<file path="src/rtl/dcache_wb_burst_tx.sv">
// rtl/dcache_wb_burst_tx.sv - dirty-line writeback burst transmitter
module dcache_wb_burst_tx #(
  parameter int LINE_WIDTH = 256,
  parameter int BEAT_WIDTH = 64,
  parameter int BEATS      = LINE_WIDTH / BEAT_WIDTH,
  parameter int ADDR_WIDTH = 32
) (
  input  logic                  clk,
  input  logic                  rst,
  input  logic                  wb_valid,
  output logic                  wb_ready,
  input  logic [LINE_WIDTH-1:0] line_i,
  input  logic [ADDR_WIDTH-1:0] addr_i,
  output logic                  wb_done,
  output logic                  pmem_write,
  output logic [ADDR_WIDTH-1:0] pmem_address,
  output logic [BEAT_WIDTH-1:0] pmem_wdata,
  input  logic                  pmem_resp
);

  localparam int BW          = (BEATS > 1) ? $clog2(BEATS) : 1;
  localparam int OFFSET_BITS = $clog2(LINE_WIDTH / 8);
  localparam logic [BW-1:0]         LAST_BEAT = BW'(BEATS - 1);
  localparam logic [ADDR_WIDTH-1:0] LINE_MASK = ~ADDR_WIDTH'((1 << OFFSET_BITS) - 1);

  localparam logic [1:0] IDLE  = 2'd0;
  localparam logic [1:0] BURST = 2'd1;
  localparam logic [1:0] DONE  = 2'd2;

  logic [1:0]            state;
  logic [BW-1:0]         beat;
  logic [LINE_WIDTH-1:0] line_q;
  logic [ADDR_WIDTH-1:0] addr_q;
  logic [BEAT_WIDTH-1:0] beat_data [BEATS];

  for (genvar g = 0; g < BEATS; g++) begin : g_beat
    assign beat_data[g] = line_q[g*BEAT_WIDTH +: BEAT_WIDTH];
  end

  always_ff @(posedge clk) begin
    if (rst) begin
      state  <= IDLE;
      beat   <= '0;
      line_q <= '0;
      addr_q <= '0;
    end else begin
      case (state)
        IDLE: begin
          if (wb_valid) begin
            line_q <= line_i;
            addr_q <= addr_i & LINE_MASK;
            beat   <= '0;
            state  <= BURST;
          end
        end
        BURST: begin
          // A stalled beat (no resp) keeps beat and state, so outputs hold.
          if (pmem_resp) begin
            if (beat == LAST_BEAT) begin
              state <= DONE;
            end else begin
              beat <= beat + 1'b1;
            end
          end
        end
        DONE: begin
          state <= IDLE;
          beat  <= '0;
        end
        default: begin
          state <= IDLE;
          beat  <= '0;
        end
      endcase
    end
  end

  // Outputs decode registered state only; nothing flows through from inputs.
  assign wb_ready     = (state == IDLE);
  assign wb_done      = (state == DONE);
  assign pmem_write   = (state == BURST);
  assign pmem_address = pmem_write ? addr_q : '0;
  assign pmem_wdata   = pmem_write ? beat_data[beat] : '0;

endmodule

</file>
<file path="config.mk">
export PLATFORM = ihp-sg13g2
export DESIGN_NAME = dcache_wb_burst_tx
export DESIGN_NICKNAME = d
export VERILOG_FILES = /design/src/rtl/dcache_wb_burst_tx.sv
export SDC_FILE = /design/constraint.sdc
export NUM_CORES = 1
export LEC_CHECK = 0
export ABC_CLOCK_PERIOD_IN_PS = 1800
export BUFFER_PORTS_ARGS = -buffer_cell sg13g2_buf_2
export CAP_MARGIN = 40
export CORE_MARGIN = 20
export CORE_UTILIZATION = 60
export CTS_CLUSTER_SIZE = 6
export DETAILED_ROUTE_END_ITERATION = 8
export PLACE_DENSITY = 0.88
export SETUP_SLACK_MARGIN = 0.1
export SYNTH_ARGS = -nofsm -noshare
export SYNTH_HDL_FRONTEND = slang
export SYNTH_SLANG_ARGS = --single-unit
export TNS_END_PERCENT = 30
</file>
<file path="constraint.sdc">
create_clock -name clk -period 1.8 [get_ports clk]
set_input_delay 0.18 -clock clk [delete_from_list [all_inputs] [get_ports clk]]
set_output_delay 0.18 -clock clk [all_outputs]
set_load 0.02 [all_outputs]
</file>
<file path="ihp-sg13g2_excerpts/config.mk">
# Some lines of ihp-sg13g2/config.mk
# The design's config.mk overrides what is set with ?=.
export DONT_USE_CELLS += \
sg13g2_lgcp_1 \
sg13g2_sighold \
sg13g2_slgcp_1 \
sg13g2_dfrbp_2
export MIN_ROUTING_LAYER    ?= Metal2
export MAX_ROUTING_LAYER    ?= Metal5
</file>
<file path="ihp-sg13g2_excerpts/tech.lef">
# Some lines of ihp-sg13g2/lef/sg13g2_tech.lef
LAYER Metal1
  TYPE ROUTING ;
  DIRECTION HORIZONTAL ;
  PITCH 0.42 ;
  WIDTH 0.16 ;
END Metal1
LAYER Metal2
  TYPE ROUTING ;
  DIRECTION VERTICAL ;
  PITCH 0.48 ;
  WIDTH 0.20 ;
END Metal2
LAYER Metal3
  TYPE ROUTING ;
  DIRECTION HORIZONTAL ;
  PITCH 0.42 ;
  WIDTH 0.20 ;
END Metal3
LAYER Metal4
  TYPE ROUTING ;
  DIRECTION VERTICAL ;
  PITCH 0.48 ;
  WIDTH 0.20 ;
END Metal4
LAYER Metal5
  TYPE ROUTING ;
  DIRECTION HORIZONTAL ;
  PITCH 0.42 ;
  WIDTH 0.20 ;
END Metal5
# Some lines of ihp-sg13g2/lef/sg13g2_stdcell.lef
SITE CoreSite
  CLASS CORE ;
  SIZE 0.48 BY 3.78 ;
END CoreSite
</file>
<file path="ihp-sg13g2_excerpts/setRC.tcl">
# Some lines of ihp-sg13g2/setRC.tcl
# kohm/um and pF/um, for estimates until the routed wires are extracted.
set_layer_rc -layer Metal2 -resistance 2.53519E-03 -capacitance 1.69121E-04
set_layer_rc -layer Metal3 -resistance 1.54329E-03 -capacitance 1.82832E-04
set_layer_rc -layer Metal4 -resistance 6.31424E-04 -capacitance 1.66454E-04
set_layer_rc -layer Metal5 -resistance 6.84051E-04 -capacitance 8.57431E-05
set_wire_rc -signal -resistance 2.07259E-03 -capacitance 1.73072E-04
set_wire_rc -clock -resistance 2.48603E-03 -capacitance 1.44812E-04
</file>
<file path="ihp-sg13g2_excerpts/cells.lib">
/* Parts of the Liberty data used for synthesis and timing (excerpt, values as in the source).
   Cells: for some kinds of gate, the type with the most total area after synthesis of the first
   run. It also covers part of the worst setup path after layout of the first run. Some of that
   path's arcs have their delay table, in full. The other tables are samples, cut to their first
   index points. Other cells, attributes and tables are omitted. */
/* ihp-sg13g2/lib/sg13g2_stdcell_typ_1p20V_25C.lib */
library (sg13g2_stdcell_typ_1p20V_25C) {
  delay_model : table_lookup;
  capacitive_load_unit (1,pf);
  leakage_power_unit : "1pW";
  time_unit : "1ns";
  voltage_unit : "1V";
  nom_temperature : 25;
  nom_voltage : 1.2;
  operating_conditions (sg13g2_stdcell_typ_1p20V_25C) {
    process : 1;
    temperature : 25;
    voltage : 1.2;
  }
  power_lut_template (POWER_7x7ds1) {
    variable_1 : input_transition_time;
    variable_2 : total_output_net_capacitance;
  }
  lu_table_template (TIMING_DELAY_7x7ds1) {
    variable_1 : input_net_transition;
    variable_2 : total_output_net_capacitance;
  }
  power_lut_template (passive_POWER_7x1ds1) {
    variable_1 : input_transition_time;
  }
  cell (sg13g2_and2_1) {
    area : 9.072;
    cell_leakage_power : 137.61;
    pin (X) {
      direction : "output";
      function : "(A*B)";
      timing () {
        related_pin : "B";
        timing_sense : positive_unate;
        timing_type : combinational;
        cell_rise (TIMING_DELAY_7x7ds1) {
          index_1 ("0.0186, 0.0966, 0.174, 0.3294, 0.6408, 1.263, 2.5074");
          index_2 ("0.001, 0.0234, 0.039, 0.0648, 0.108, 0.18, 0.3");
          values ( \
            "0.0708644, 0.139707, 0.183297, 0.254913, 0.374553, 0.573992, 0.906072", \
            "0.101782, 0.171414, 0.21506, 0.286705, 0.406499, 0.60576, 0.938076", \
            "0.12286, 0.19369, 0.237393, 0.309169, 0.428788, 0.628273, 0.960245", \
            "0.153264, 0.226618, 0.270243, 0.341977, 0.461873, 0.661303, 0.993491", \
            "0.194895, 0.275986, 0.319144, 0.390797, 0.510158, 0.709518, 1.04161", \
            "0.249501, 0.343695, 0.388548, 0.460117, 0.57928, 0.778562, 1.11102", \
            "0.321032, 0.436225, 0.485923, 0.559083, 0.679413, 0.879465, 1.2122" \
          );
        }
      }
    }
    pin (A) {
      direction : "input";
      capacitance : 0.00254256;
      rise_capacitance : 0.00254437;
      fall_capacitance : 0.00254074;
    }
    pin (B) {
      direction : "input";
      capacitance : 0.00253612;
      rise_capacitance : 0.0025895;
      fall_capacitance : 0.00248274;
    }
  }
  cell (sg13g2_buf_2) {
    area : 9.072;
    pin (X) {
      direction : "output";
      function : "A";
      timing () {
        related_pin : "A";
        timing_sense : positive_unate;
        timing_type : combinational;
        cell_rise (TIMING_DELAY_7x7ds1) {
          index_1 ("0.0186, 0.0966, 0.174, 0.3294, 0.6408, 1.263, 2.5074");
          index_2 ("0.001, 0.0468, 0.078, 0.1296, 0.216, 0.36, 0.6");
          values ( \
            "0.0560683, 0.126202, 0.169967, 0.241918, 0.362315, 0.562233, 0.895548", \
            "0.0935084, 0.164723, 0.20844, 0.280341, 0.400506, 0.601202, 0.934418", \
            "0.117733, 0.190429, 0.234213, 0.306203, 0.42641, 0.626761, 0.960431", \
            "0.152792, 0.229717, 0.272788, 0.344359, 0.46425, 0.664215, 0.997503", \
            "0.200937, 0.287749, 0.330368, 0.401223, 0.520785, 0.719891, 1.05289", \
            "0.26609, 0.368462, 0.411913, 0.48229, 0.601108, 0.800279, 1.13212", \
            "0.354724, 0.48041, 0.528316, 0.600564, 0.719995, 0.917843, 1.24889" \
          );
        }
      }
    }
    pin (A) {
      direction : "input";
      capacitance : 0.00261926;
      rise_capacitance : 0.002663;
      fall_capacitance : 0.00257552;
    }
  }
  cell (sg13g2_dfrbpq_1) {
    area : 48.9888;
    cell_leakage_power : 510.516;
    pin (Q) {
      direction : "output";
      function : "IQ";
      timing () {
        related_pin : "CLK";
        timing_sense : non_unate;
        timing_type : rising_edge;
        cell_rise (TIMING_DELAY_7x7ds1) {
          index_1 ("0.0186, 0.0966, 0.174, 0.3294, 0.6408, 1.263, 2.5074");
          index_2 ("0.001, 0.0234, 0.039, 0.0648, 0.108, 0.18, 0.3");
          values ( \
            "0.156312, 0.221556, 0.264872, 0.336742, 0.456284, 0.655461, 0.98727", \
            "0.193883, 0.259702, 0.303134, 0.374646, 0.494267, 0.693571, 1.02603", \
            "0.219552, 0.28525, 0.328671, 0.400172, 0.519756, 0.718981, 1.05283", \
            "0.258003, 0.323679, 0.367198, 0.438686, 0.558207, 0.75734, 1.0894", \
            "0.313349, 0.378983, 0.422406, 0.494019, 0.613563, 0.812697, 1.14462", \
            "0.389671, 0.455303, 0.498808, 0.570266, 0.689911, 0.889149, 1.22102", \
            "0.492522, 0.55849, 0.601935, 0.673454, 0.793027, 0.992345, 1.32417" \
          );
        }
      }
    }
    pin (CLK) {
      direction : "input";
      capacitance : 0.00276968;
      rise_capacitance : 0.00296935;
      fall_capacitance : 0.00253673;
      internal_power () {
        rise_power (passive_POWER_7x1ds1) {
          index_1 ("0.0186, 0.0966, 0.174");
          values ( \
            "0.0110468, 0.0106605, 0.0106869" \
          );
        }
      }
    }
    pin (D) {
      direction : "input";
      capacitance : 0.00141962;
      rise_capacitance : 0.00140953;
      fall_capacitance : 0.00142972;
    }
    pin (RESET_B) {
      direction : "input";
      capacitance : 0.00508666;
      rise_capacitance : 0.00509659;
      fall_capacitance : 0.00507838;
    }
    ff (IQ,IQN) {
      clear : "RESET_B'";
      clocked_on : "CLK";
      next_state : "D";
    }
  }
  cell (sg13g2_mux2_1) {
    area : 18.144;
    cell_leakage_power : 246.339;
    pin (X) {
      direction : "output";
      function : "(!S*A0)+(S*A1)";
    }
    pin (A0) {
      direction : "input";
      capacitance : 0.00278055;
      rise_capacitance : 0.00282301;
      fall_capacitance : 0.00273808;
    }
    pin (A1) {
      direction : "input";
      capacitance : 0.00288461;
      rise_capacitance : 0.0029269;
      fall_capacitance : 0.00284232;
    }
    pin (S) {
      direction : "input";
      capacitance : 0.00505031;
      rise_capacitance : 0.00509659;
      fall_capacitance : 0.00500403;
    }
  }
  cell (sg13g2_nor2b_1) {
    area : 9.072;
    cell_leakage_power : 130.258;
    pin (Y) {
      direction : "output";
      function : "!(A+!B_N)";
      internal_power () {
        related_pin : "B_N";
        rise_power (POWER_7x7ds1) {
          index_1 ("0.0186, 0.0966, 0.174");
          index_2 ("0.001, 0.0234, 0.039");
          values ( \
            "0.00436584, 0.0045332, 0.00452125", \
            "0.00426615, 0.00448037, 0.00457411", \
            "0.00423278, 0.00442954, 0.00443637" \
          );
        }
      }
    }
    pin (A) {
      direction : "input";
      capacitance : 0.00292348;
      rise_capacitance : 0.00299738;
      fall_capacitance : 0.00284958;
    }
    pin (B_N) {
      direction : "input";
      capacitance : 0.00226593;
      rise_capacitance : 0.00229613;
      fall_capacitance : 0.00223574;
    }
  }
}
</file>
; ---- Word level (Yosys, flattened, before mapping)
; Cells that the tools add are included.
; W data, S select, Z words.
[classes]
addsub = 1
mul = 0
div = 0
order_cmp = 1
n_eq_ne = 7
shift = 0
mux = 13
bitwise = 1
n_reduce_logical = 4
[ops]
columns = op, count
row1 = $mux W64, 3
row2 = $bmux W64 S2, 1
row3 = $mux W32, 1
row4 = $mux W2, 6
row5 = $pmux W2 S2, 2
row6 = $reduce_and A3 Y1, 2
row7 = $eq A2 B2 Y1 const B, 2
row8 = $ne A2 B1 Y1 const B, 2
row9 = $ne A2 B2 Y1 const B, 2
row10 = $ge A3 B3 Y1 const B, 1
row11 = $not A2 Y3, 1
row12 = $add A2 B1 Y2 const B, 1
row13 = $eq A2 B1 Y1 const B, 1
row14 = $logic_not A2 Y1, 1
row15 = $reduce_and A2 Y1, 1
[word_totals]
reg_bits = 287
latch_bits = 0
ramBits = 0
romBits = 0
input_bits = 292
n_memories = 0

; ---- Longest topological paths before layout
; Gate-level depths: netlist of the first run.
[depth]
word_depth = 5
mapped_depth = 7

; ---- Worst setup path before layout of the first run
; OpenSTA, ideal clock, no wires.
[synth_timing]
kind = reg2out
from = register beat[0]
to = output port pmem_wdata[35]
arrival_ps = 873
path_slack_ps = 747
stages_incl_launch_ff = 6
path_cell_list = dfrbpq_1 buf_2 buf_8 buf_4 mux4_1 and2_1
[synth_via]
elab_chain_len = 5
[synth_lines]
columns = element, line
row1 = "start, declared", 31  ; logic [BW-1:0] beat;
row2 = "start signal, assigned", 62  ; beat <= beat + 1'b1;
row3 = $not A2 Y3 (not written as such), 83  ; assign pmem_wdata = pmem_write ? beat_data[beat] : '0;
row4 = $bmux W64 S2, 83
row5 = $mux W64 (not written as such) (2 in series), 83
row6 = $mux W64, 83
row7 = "end, declared", 17  ; output logic [BEAT_WIDTH-1:0] pmem_wdata,
; Every way passes these cells. The select of a mux whose other input is x is not followed.

; ---- Worst setup path in the final report of the first run
[layout_timing]
from = register state[0]
to = output port pmem_address[11]
[layout_via]
elab_chain_len = 2
[layout_lines]
columns = element, line
row1 = "start, declared", 30  ; logic [1:0] state;
row2 = "start signal, assigned", 42  ; state <= IDLE;
row3 = "start signal, assigned", 53  ; state <= BURST;
row4 = "start signal, assigned", 60  ; state <= DONE;
row5 = $eq A2 B1 Y1, 81  ; assign pmem_write = (state == BURST);
row6 = $mux W32, 82  ; assign pmem_address = pmem_write ? addr_q : '0;
row7 = "end, declared", 16  ; output logic [ADDR_WIDTH-1:0] pmem_address,
; Every way passes these cells.

; ---- Cells and area after synthesis of the first run, for the excerpt's cell types
[synth_cell_usage]
columns = cell_type, count, area_um2
row1 = dfrbpq_1, 287, 14059.8
row2 = nor2b_1, 567, 5143.8
row3 = mux2_1, 283, 5134.8
row4 = and2_1, 91, 825.6
row5 = buf_2, 49, 444.5
row6 = types not in the excerpt (15), 165, 3748.6
row7 = total, 1442, 29357.0

; ---- Slew, load and delay along the final worst setup path of the first run
; Loads are pin plus wire capacitance. Wire resistance can move a delay away from a plain table lookup.
[layout_launch]
kind = reg2out
launch_clk_at_ns = 0.3024
[layout_arcs]
columns = cell_type, arc, edges, wire_delay_in_ns, in_slew_ns, fanout, load_cap_pF, cell_delay_ns
row1 = dfrbpq_1, CLK to Q, rise to rise, 0.0000, 0.0240, 7, 0.0287, 0.2387
row2 = inv_1, A to Y, rise to fall, 0.0002, 0.1219, 2, 0.0105, 0.0794
row3 = nor2_2, B to Y, fall to rise, 0.0002, 0.0570, 2, 0.0152, 0.0884
row4 = buf_8, A to X, rise to rise, 0.0002, 0.0825, 8, 0.0644, 0.1110
row5 = buf_2, A to X, rise to rise, 0.0013, 0.0459, 8, 0.0476, 0.1405
row6 = buf_1, A to X, rise to rise, 0.0007, 0.1038, 8, 0.0328, 0.1772
row7 = and2_1, B to X, rise to rise, 0.0008, 0.1397, 1, 0.0056, 0.1279
row8 = buf_2, A to X, rise to rise, 0.0000, 0.0378, 1, 0.0296, 0.1088
[layout_path_end]
arrival_ns = 1.3787
t_required_ns = 1.6200
path_slack_ns = 0.2413

==> results.cfg, run 1 <==
[outcome]
status = complete, no violations

[cts]
hold_buffers = 0
clk_latency_ns = 0.31
cts_root_buf = buf_8
htreeDepth = 3
numCtsBuffers = 57
cts_setup_buffers = 0
cts.path.max_buffers = 3
cts.clk_slew.worst_paths_ns = 0.02
cts_tree = built
cts.sinks = 287

[detailed_routing]
routed.top_layer = Metal5
ant_nets = 0
via_count = 12200
wl_metal3_mm = 25.9
post_drt_wl_per_cell_um = 28.8
wl_metal2_mm = 36.5
drc = 0
vias_per_cell = 5.46
wirelength_mm = 64.4
firstDrtPassIters = 5
routed-wl-metal4_mm = 2.02
drtIter0Drc = 579

[cells_and_area]
antennaDiodeCount = 0
final_layout_size_suffix_gt1_share_pct = 21.8
area_growth_pct = 27.3
fin_nets = 2532
fin_area_um2 = 37400
post-route-util_pct = 78.6
instances_no_fill = 2239

[sta]
finalClockSkew_ns = 0.0107
worst_slew_pin_slew_ns = 0.275
rsz0062_at_grt = no
final_hold_viol_count = 0
post-route-period-util_pct = 86.6
final_max_slew_viol_count = 0
relSlewSlack_pct = 89.0
setup_viol = 0
fin_hold_ws_ns = 0.0822
fin_ws_ns = 0.241
drv_fanout = 0
finalSetupTns_ns = 0
fmax_ghz = 0.642
finalWorstPathRequiredPeriod_ns = 1.56

[pwr]
power_density_nw_per_um2 = 464
total_power_mw = 17.3
leakage_nw = 935
ir_worst_vdd_mv = 7.37

[die]
n_tap_cell = 0
initial_core_util_pct = 61.7
die_height_um = 261
die_area_um2 = 68200
ios = 391
die_w_um = 261
num_rows = 57
core_area_um2 = 47600

[global_route]
grt_overflow = 0
grt_max_degree = 9
grtUsageTotal_pct = 12.1
grt_pass1_wl_mm = 96.2
grt_pass1_vias = 13000
antenna_found_initial = 0

[critical_path]
path_cells = inv_1, nor2_2, buf_8, buf_2, buf_1, and2_1, buf_2
cpMaxStageDelayCell = dfrbpq_1
end_kind = primary output
cp.required_ns = 1.62
worstSetupPathType = flop to primary output
cp_max_fo = 8
crit_top_cell = buf_2
max_stage_delay_ns = 0.24
critical_path.startpoint_type = flop
arrival_ns = 1.38

[synthesis]
syn-cell-area_um2 = 29400
syn_inst = 1442
ys_seq_area_share_pct = 47.9
synth_warnings = 1
ys_types = 20
ys_ff_latch = 287
avgSynthCellArea_um2 = 20.4

[placed_design]
dp_cells = 2181
place_worst_setup_slack_ns = 0.370
dp_hpwl_mm = 50.5
port_buffers = 380
routabilityCongestion = 0.580
place_area_um2 = 34900

[min_path]
hold_class = input pin to flop

[job]
max_cap_violations = 0
==> layout make-up <==
cell class              count  area [um2]
fillers                  1800       10200
multi-input cells        1021       13700
inverters                   2        10.9
clock buffers              57        2390
flip-flops and latches    287       14100
clock inverters             1        5.44
repair buffers            579        5100
tie cells                 292        2120
==> routing by layer <==
metal / GRT usage, % / up-vias
Metal1: - / 6397
Metal2: 31.7 / 5577
Metal3: 17.7 / 243
Metal4: 0.518 / 2
Metal5: 0 / -
==> cells in the mapped netlist <==
cell,n,area share (%)
or2_1,1,0.031
inv_1,2,0.037
buf_1,40,0.99
nor2b_1,567,18
dfrbpq_1,287,48
mux4_1,64,8.3
nor4_1,2,0.074
buf_8,28,2.2
a21oi_1,3,0.093
tielo,1,0.025
nor2_1,4,0.099
nand2b_2,1,0.049
nand3_1,2,0.062
buf_2,49,1.5
and2_1,91,2.8
nor2_2,1,0.037
nand2_1,2,0.049
buf_4,13,0.64
mux2_1,283,17
tiehi,1,0.025
==> placed cells by master, fill, tap and decap left out, types with 2 or more instances in the layout <==
cell	instances
nor4_1	2
buf_8	14
tiehi	287
nand2_1	2
nor2_2	2
nand3_1	2
dfrbpq_1	285
nor2_1	3
buf_16	48
buf_1	152
inv_1	3
dfrbpq_2	2
mux4_1	64
buf_4	9
nor2b_1	567
tielo	5
mux2_1	283
and2_1	91
a21oi_1	3
buf_2	413
==> state kept, by name (all words and copies together), names as in the netlist <==
signal,flops
addr_q,27
line_q,256
beat,2
state,2
==> final timing paths <==
kind | endpoint | start | depth (start not counted) | slack (ns)
setup / recovery | pmem_address[11] | state[0] | 7 | 0.24
hold / removal | beat[0] | pmem_resp | 3 | 0.08
setup reg to reg | line_q[174] | state[0] | 6 | 0.36
hold reg to reg | beat[0] | state[0] | 2 | 0.36
==> report_power, final <==
part / switching, mW / internal, mW
sequential: 0.139 / 9.16
clock: 2.00 / 4.22
combinational: 0.726 / 1.09
total: 2.87 / 14.5
==> what timing repair did <==
action	4_1_cts	5_1_grt
pin swaps	0	0
hold endpoints to repair	0	0
endpoints found under the setup margin	38	70
gates cloned	0	0
gates resized for setup	4	10
==> logic make-up (layout without fill, tap and decap cells) <==
kind of cell,count (synthesis),after routing,share of synthesized area [%]
mux,347,347,25.8
compound gates,3,3,0.0927
simple gates,671,671,20.7
other cells,2,292,0.0494
flops,287,287,47.9
buf+inv,132,639,5.43
==> critical path, delay by kind of cell, from the launching register on <==
kind | cells | cell delay, ns
buffers and inverters | 5 | 0.62
flip-flops | 1 | 0.24
AND/OR/NAND/NOR | 2 | 0.22
Note: power is estimated with default switching activity, not from simulation.
==> inputs of run 2 (changes only) <==
Settings changed: CORE_ASPECT_RATIO set to 2.
==> results.cfg, run 2 (synthesis gave the netlist of run 1 again) <==
[sta]
relSlewSlack_pct = 86.7
fmax_ghz = 0.632
final_hold_viol_count = 0
finalSetupTns_ns = 0
worst_slew_pin_slew_ns = 0.333
post-route-period-util_pct = 87.9
rsz0062_at_grt = no
finalClockSkew_ns = 0.0125
setup_viol = 0
fin_hold_ws_ns = 0.121
drv_fanout = 0
finalWorstPathRequiredPeriod_ns = 1.58
final_max_slew_viol_count = 0

[critical_path]
max_stage_delay_ns = 0.30
worstSetupStartpoint = beat[0]
reg2reg_depth = 6
end_kind = primary output
reg2reg_from = state[0]
cp.required_ns = 1.62
cp_max_fo = 8
r2r_slack_ns = 0.44
critical_path.startpoint_type = flop
crit_top_cell = buf_2
arrival_ns = 1.40
cpMaxStageDelayCell = mux4_1
rr_endpoint = line_q[191]
worstSetupPathType = flop to primary output
crit_path_end = pmem_wdata[37]
path_cells = buf_2, buf_2, mux4_1, and2_1, buf_2

[cells_and_area]
final_layout_size_suffix_gt1_share_pct = 21.3
fin_nets = 2533
antennaDiodeCount = 0
reg_top3 = line_q: 256 flops, addr_q: 27 flops
layout_commonest_cell = nor2b_1
largest_reg_flops = 256
max_flop_register = line_q
layout_common_cells = nor2b_1, buf_2, dfrbpq_1, tiehi, mux2_1
area_growth_pct = 27.9
instances_no_fill = 2240

[job]
max_cap_violations = 0

[global_route]
grt_pass1_vias = 12800
antenna_found_initial = 0
grt_overflow = 0
grt_pass1_wl_mm = 95.3
grt_max_degree = 9
grtUsageTotal_pct = 12.0

[detailed_routing]
wirelength_mm = 63.6
wl_metal2_mm = 35.0
wl_metal3_mm = 27.4
drtIter0Drc = 566
vias_per_cell = 5.38
ant_nets = 0
via_count = 12000
routed-wl-metal4_mm = 1.24
drc = 0
firstDrtPassIters = 5
post_drt_wl_per_cell_um = 28.4

[outcome]
status = complete, no violations

[die]
ios = 391
n_tap_cell = 0
core_area_um2 = 48400
initial_core_util_pct = 60.7
num_rows = 82
die_area_um2 = 69300
die_w_um = 196
die_height_um = 353

[placed_design]
port_buffers = 380
dp_cells = 2182
dp_hpwl_mm = 50.8
routabilityCongestion = 0.605

[cts]
cts_setup_buffers = 0
cts.path.max_buffers = 3
cts_tree = built
numCtsBuffers = 57
cts.sinks = 287
cts.clk_slew.worst_paths_ns = 0.02
htreeDepth = 3
hold_buffers = 0
clk_latency_ns = 0.28
cts_root_buf = buf_16

[min_path]
hold_class = input pin to flop

[pwr]
power_density_nw_per_um2 = 473
leakage_nw = 996
ir_worst_vdd_mv = 5.07
-- run 2: through the flow --
stage               util [%]  cell area [um2]  setup slack, ns  total power, mW
floorplan                  -            31500            0.747             10.7
global placement        72.3            35000            0.484             11.1
detailed placement      72.3            35000            0.441             11.1
CTS                     77.7            37500            0.165             17.8
global route            77.7            37600            0.104             18.2
finish                  77.7            37600            0.217             17.8
-- run 2: layout make-up --
| cell class | count | area [um2] |
|---|---|---|
| multi-input combinational | 1021 | 13700 |
| sequential | 287 | 14100 |
| tie | 292 | 2120 |
| fill | 1774 | 10800 |
| inverter | 2 | 10.9 |
| timing repair buffer | 580 | 5080 |
| clock buffer | 57 | 2590 |
| clock inverter | 1 | 5.44 |
-- run 2: worst min-delay path by stage --
stage | startpoint | to | slack, ns | cells after the start
after detailed placement | state[1] | state[1] | 0.34 | 1
after floorplan | pmem_resp | state[1] | 0.29 | 2
after global placement | state[1] | state[1] | 0.34 | 1
after global routing | pmem_resp | state[1] | 0.10 | 3
after CTS | pmem_resp | state[1] | 0.1 | 3
final | pmem_resp | state[1] | 0.12 | 3
-- run 2: power breakdown --
part           internal [mW]  switching (mW)
Combinational           1.09           0.720
Sequential              9.16           0.138
Clock                   4.60            2.06
Total                   14.8            2.92
-- run 2: layer usage --
| layer | share of wire [%] | track usage, % | vias up |
|---|---|---|---|
| Metal4 | 1.9 | 0.0756 | 2 |
| Metal3 | 43 | 18.1 | 182 |
| Metal2 | 55 | 31.1 | 5469 |
| Metal5 | 0.0063 | 0 | - |
| Metal1 | - | - | 6396 |
-- run 2: worst max-delay path: cells and delay by family, from the launching register on --
| family | cells | cell delay [ns] |
|---|---|---|
| mux | 1 | 0.30 |
| flops | 1 | 0.18 |
| simple gates | 1 | 0.09 |
| buf+inv | 3 | 0.56 |
-- run 2: timing repair --
action                                 in CTS  in global routing
resized for setup                           0                  1
endpoints found under the hold margin       0                  0
setup endpoints to repair                   0                 39
==> inputs of run 3 (changes only) <==
--- a/config.mk
+++ b/config.mk
@@ -15,2 +15,3 @@
 export DETAILED_ROUTE_END_ITERATION = 8
+export MAX_ROUTING_LAYER = Metal4
 export PLACE_DENSITY = 0.88
--- a/constraint.sdc
+++ b/constraint.sdc
@@ -3,2 +3,2 @@
 set_output_delay 0.18 -clock clk [all_outputs]
-set_load 0.02 [all_outputs]
+set_load 0.005 [all_outputs]
==> results.cfg, run 3 (synthesis gave the netlist of run 1 again) <==
[critical_path]
crit_top_cell = buf_2
max_stage_delay_ns = 0.31
end_kind = primary output
reg2reg_from = state[0]
arrival_ns = 1.38
cpMaxStageDelayCell = dfrbpq_1
critical_path.startpoint_type = flop
cp_max_fo = 8
worstSetupPathType = flop to primary output
cp.required_ns = 1.62
critPathTopFamily = buffers and inverters
crit_buf_inv = 3
reg2reg_depth = 7
r2r_slack_ns = 0.39
path_cells = buf_8, buf_2, mux4_1, and2_1, buf_2
rr_endpoint = line_q[25]

[die]
ios = 391
num_rows = 82
die_height_um = 353
n_tap_cell = 0
initial_core_util_pct = 60.7
die_w_um = 196
die_area_um2 = 69300
core_area_um2 = 48400

[sta]
drv_fanout = 0
setup_viol = 0
final_max_slew_viol_count = 0
final_hold_viol_count = 0
worst_slew_pin_slew_ns = 0.303
relSlewSlack_pct = 87.9
finalClockSkew_ns = 0.00570
finalWorstPathRequiredPeriod_ns = 1.56
fmax_ghz = 0.640
fin_ws_ns = 0.238
post-route-period-util_pct = 86.8
finalSetupTns_ns = 0
rsz0062_at_grt = yes

[job]
max_cap_violations = 0

[cells_and_area]
layout_common_cells = nor2b_1, buf_2, dfrbpq_1, tiehi, mux2_1
multiInputGateArea_um2 = 13700
fin_nets = 2540
final_layout_size_suffix_gt1_share_pct = 20.9
layout_commonest_cell = nor2b_1
fillers = 1791
reg_top3 = line_q: 256 flops, addr_q: 27 flops
antennaDiodeCount = 0
regArea_um2 = 14100
area_growth_pct = 28.0
instances_no_fill = 2247
largest_reg_flops = 256
max_flop_register = line_q

[detailed_routing]
drtIter0Drc = 550
drc = 0
firstDrtPassIters = 4
wl_metal2_mm = 35.9
via_count = 12200
ant_nets = 0
routed-wl-metal4_mm = 1.57
wl_metal3_mm = 27.5
wirelength_mm = 65.0
vias_per_cell = 5.44
post_drt_wl_per_cell_um = 28.9

[global_route]
antenna_found_initial = 0
grt_pass1_vias = 13000
grt_overflow = 0
grt_pass1_wl_mm = 97.3
grt_max_degree = 9
grtUsageTotal_pct = 16.9

[pwr]
pwr-share-comb_pct = 10.0
switching_share_pct = 16.4
power_density_nw_per_um2 = 473
total_power_mw = 17.8
p_seq_share_pct = 52.4
p_sw_mw = 2.91
leakage_nw = 990
power.internal_mw = 14.8
ir_worst_vdd_mv = 7.13
pwr-share-clk_pct = 37.6

[min_path]
hold_class = input pin to flop
hold_end = state[1]
hp-start = pmem_resp
holdPathStages = 3

[placed_design]
routabilityCongestion = 0.758
dp_cells = 2189
port_buffers = 380
dp_hpwl_mm = 50.9
place_worst_setup_slack_ns = 0.412

[cts]
cts.sinks = 287
hold_buffers = 0
cts.clk_slew.worst_paths_ns = 0.02
cts.path.max_buffers = 3
clk_latency_ns = 0.27
htreeDepth = 3
numCtsBuffers = 57
cts_tree = built
cts_root_buf = buf_16

[outcome]
status = complete, no violations
-- run 3: stage by stage --
stage               cell area, um2  util (%)  hold WS, ns
CTS                          37600      77.7       0.0887
floorplan                    31500         -        0.290
detailed placement           35000      72.3        0.347
finish                       37600      77.7        0.123
global placement             35000      72.3        0.338
global route                 37600      77.7       0.0822
-- run 3: final cells by class --
| class | count | share of cell area, % |
|---|---|---|
| Clock buffer | 57 | 6.88 |
| Clock inverter | 1 | 0.0145 |
| Inverter | 2 | 0.0290 |
| Multi-Input combinational cell | 1021 | 36.4 |
| Sequential cell | 287 | 37.4 |
| Tie cell | 292 | 5.64 |
| Timing Repair Buffer | 587 | 13.6 |
-- run 3: power by group through the flow --
stage	sequential [mW]	clock [mW]	combinational, mW
floorplan	9.30	0	1.34
global placement	9.34	0	1.69
global route	9.33	6.92	1.90
detailed placement	9.36	0	1.73
finish	9.30	6.68	1.77
CTS	9.30	6.70	1.76
-- run 3: how the worst max path moves through the flow --
stage	startpoint	end	slack (ns)	cells past startpoint
4_1_cts	beat[0]	pmem_wdata[17]	0.14	4
5_1_grt	state[0]	pmem_wdata[40]	0.08	7
3_3_place_gp	beat[0]	pmem_wdata[17]	0.45	4
6_report	beat[0]	pmem_wdata[28]	0.24	5
2_1_floorplan	beat[0]	pmem_wdata[35]	0.78	5
3_5_place_dp	state[0]	line_q[25]	0.41	7
-- run 3: per-layer routing --
layer | GRT usage [%] | part of all wire [%] | vias up
Metal3 | 18.1 | 42 | 219
Metal1 | - | - | 6412
Metal4 | 0.132 | 2.4 | 0
Metal5 | - | 0 | -
Metal2 | 32.2 | 55 | 5588
-- run 3: timing repair --
| item | 4_1_cts | 5_1_grt |
|---|---|---|
| setup buffers | 0 | 0 |
| gates resized for setup | 0 | 1 |
| endpoints found under the setup margin | 0 | 14 |
-- run 3: tightest hold or removal path, stage by stage --
cell     delay [ns]
buf_2          0.07
nand3_1        0.06
nor4_1         0.05
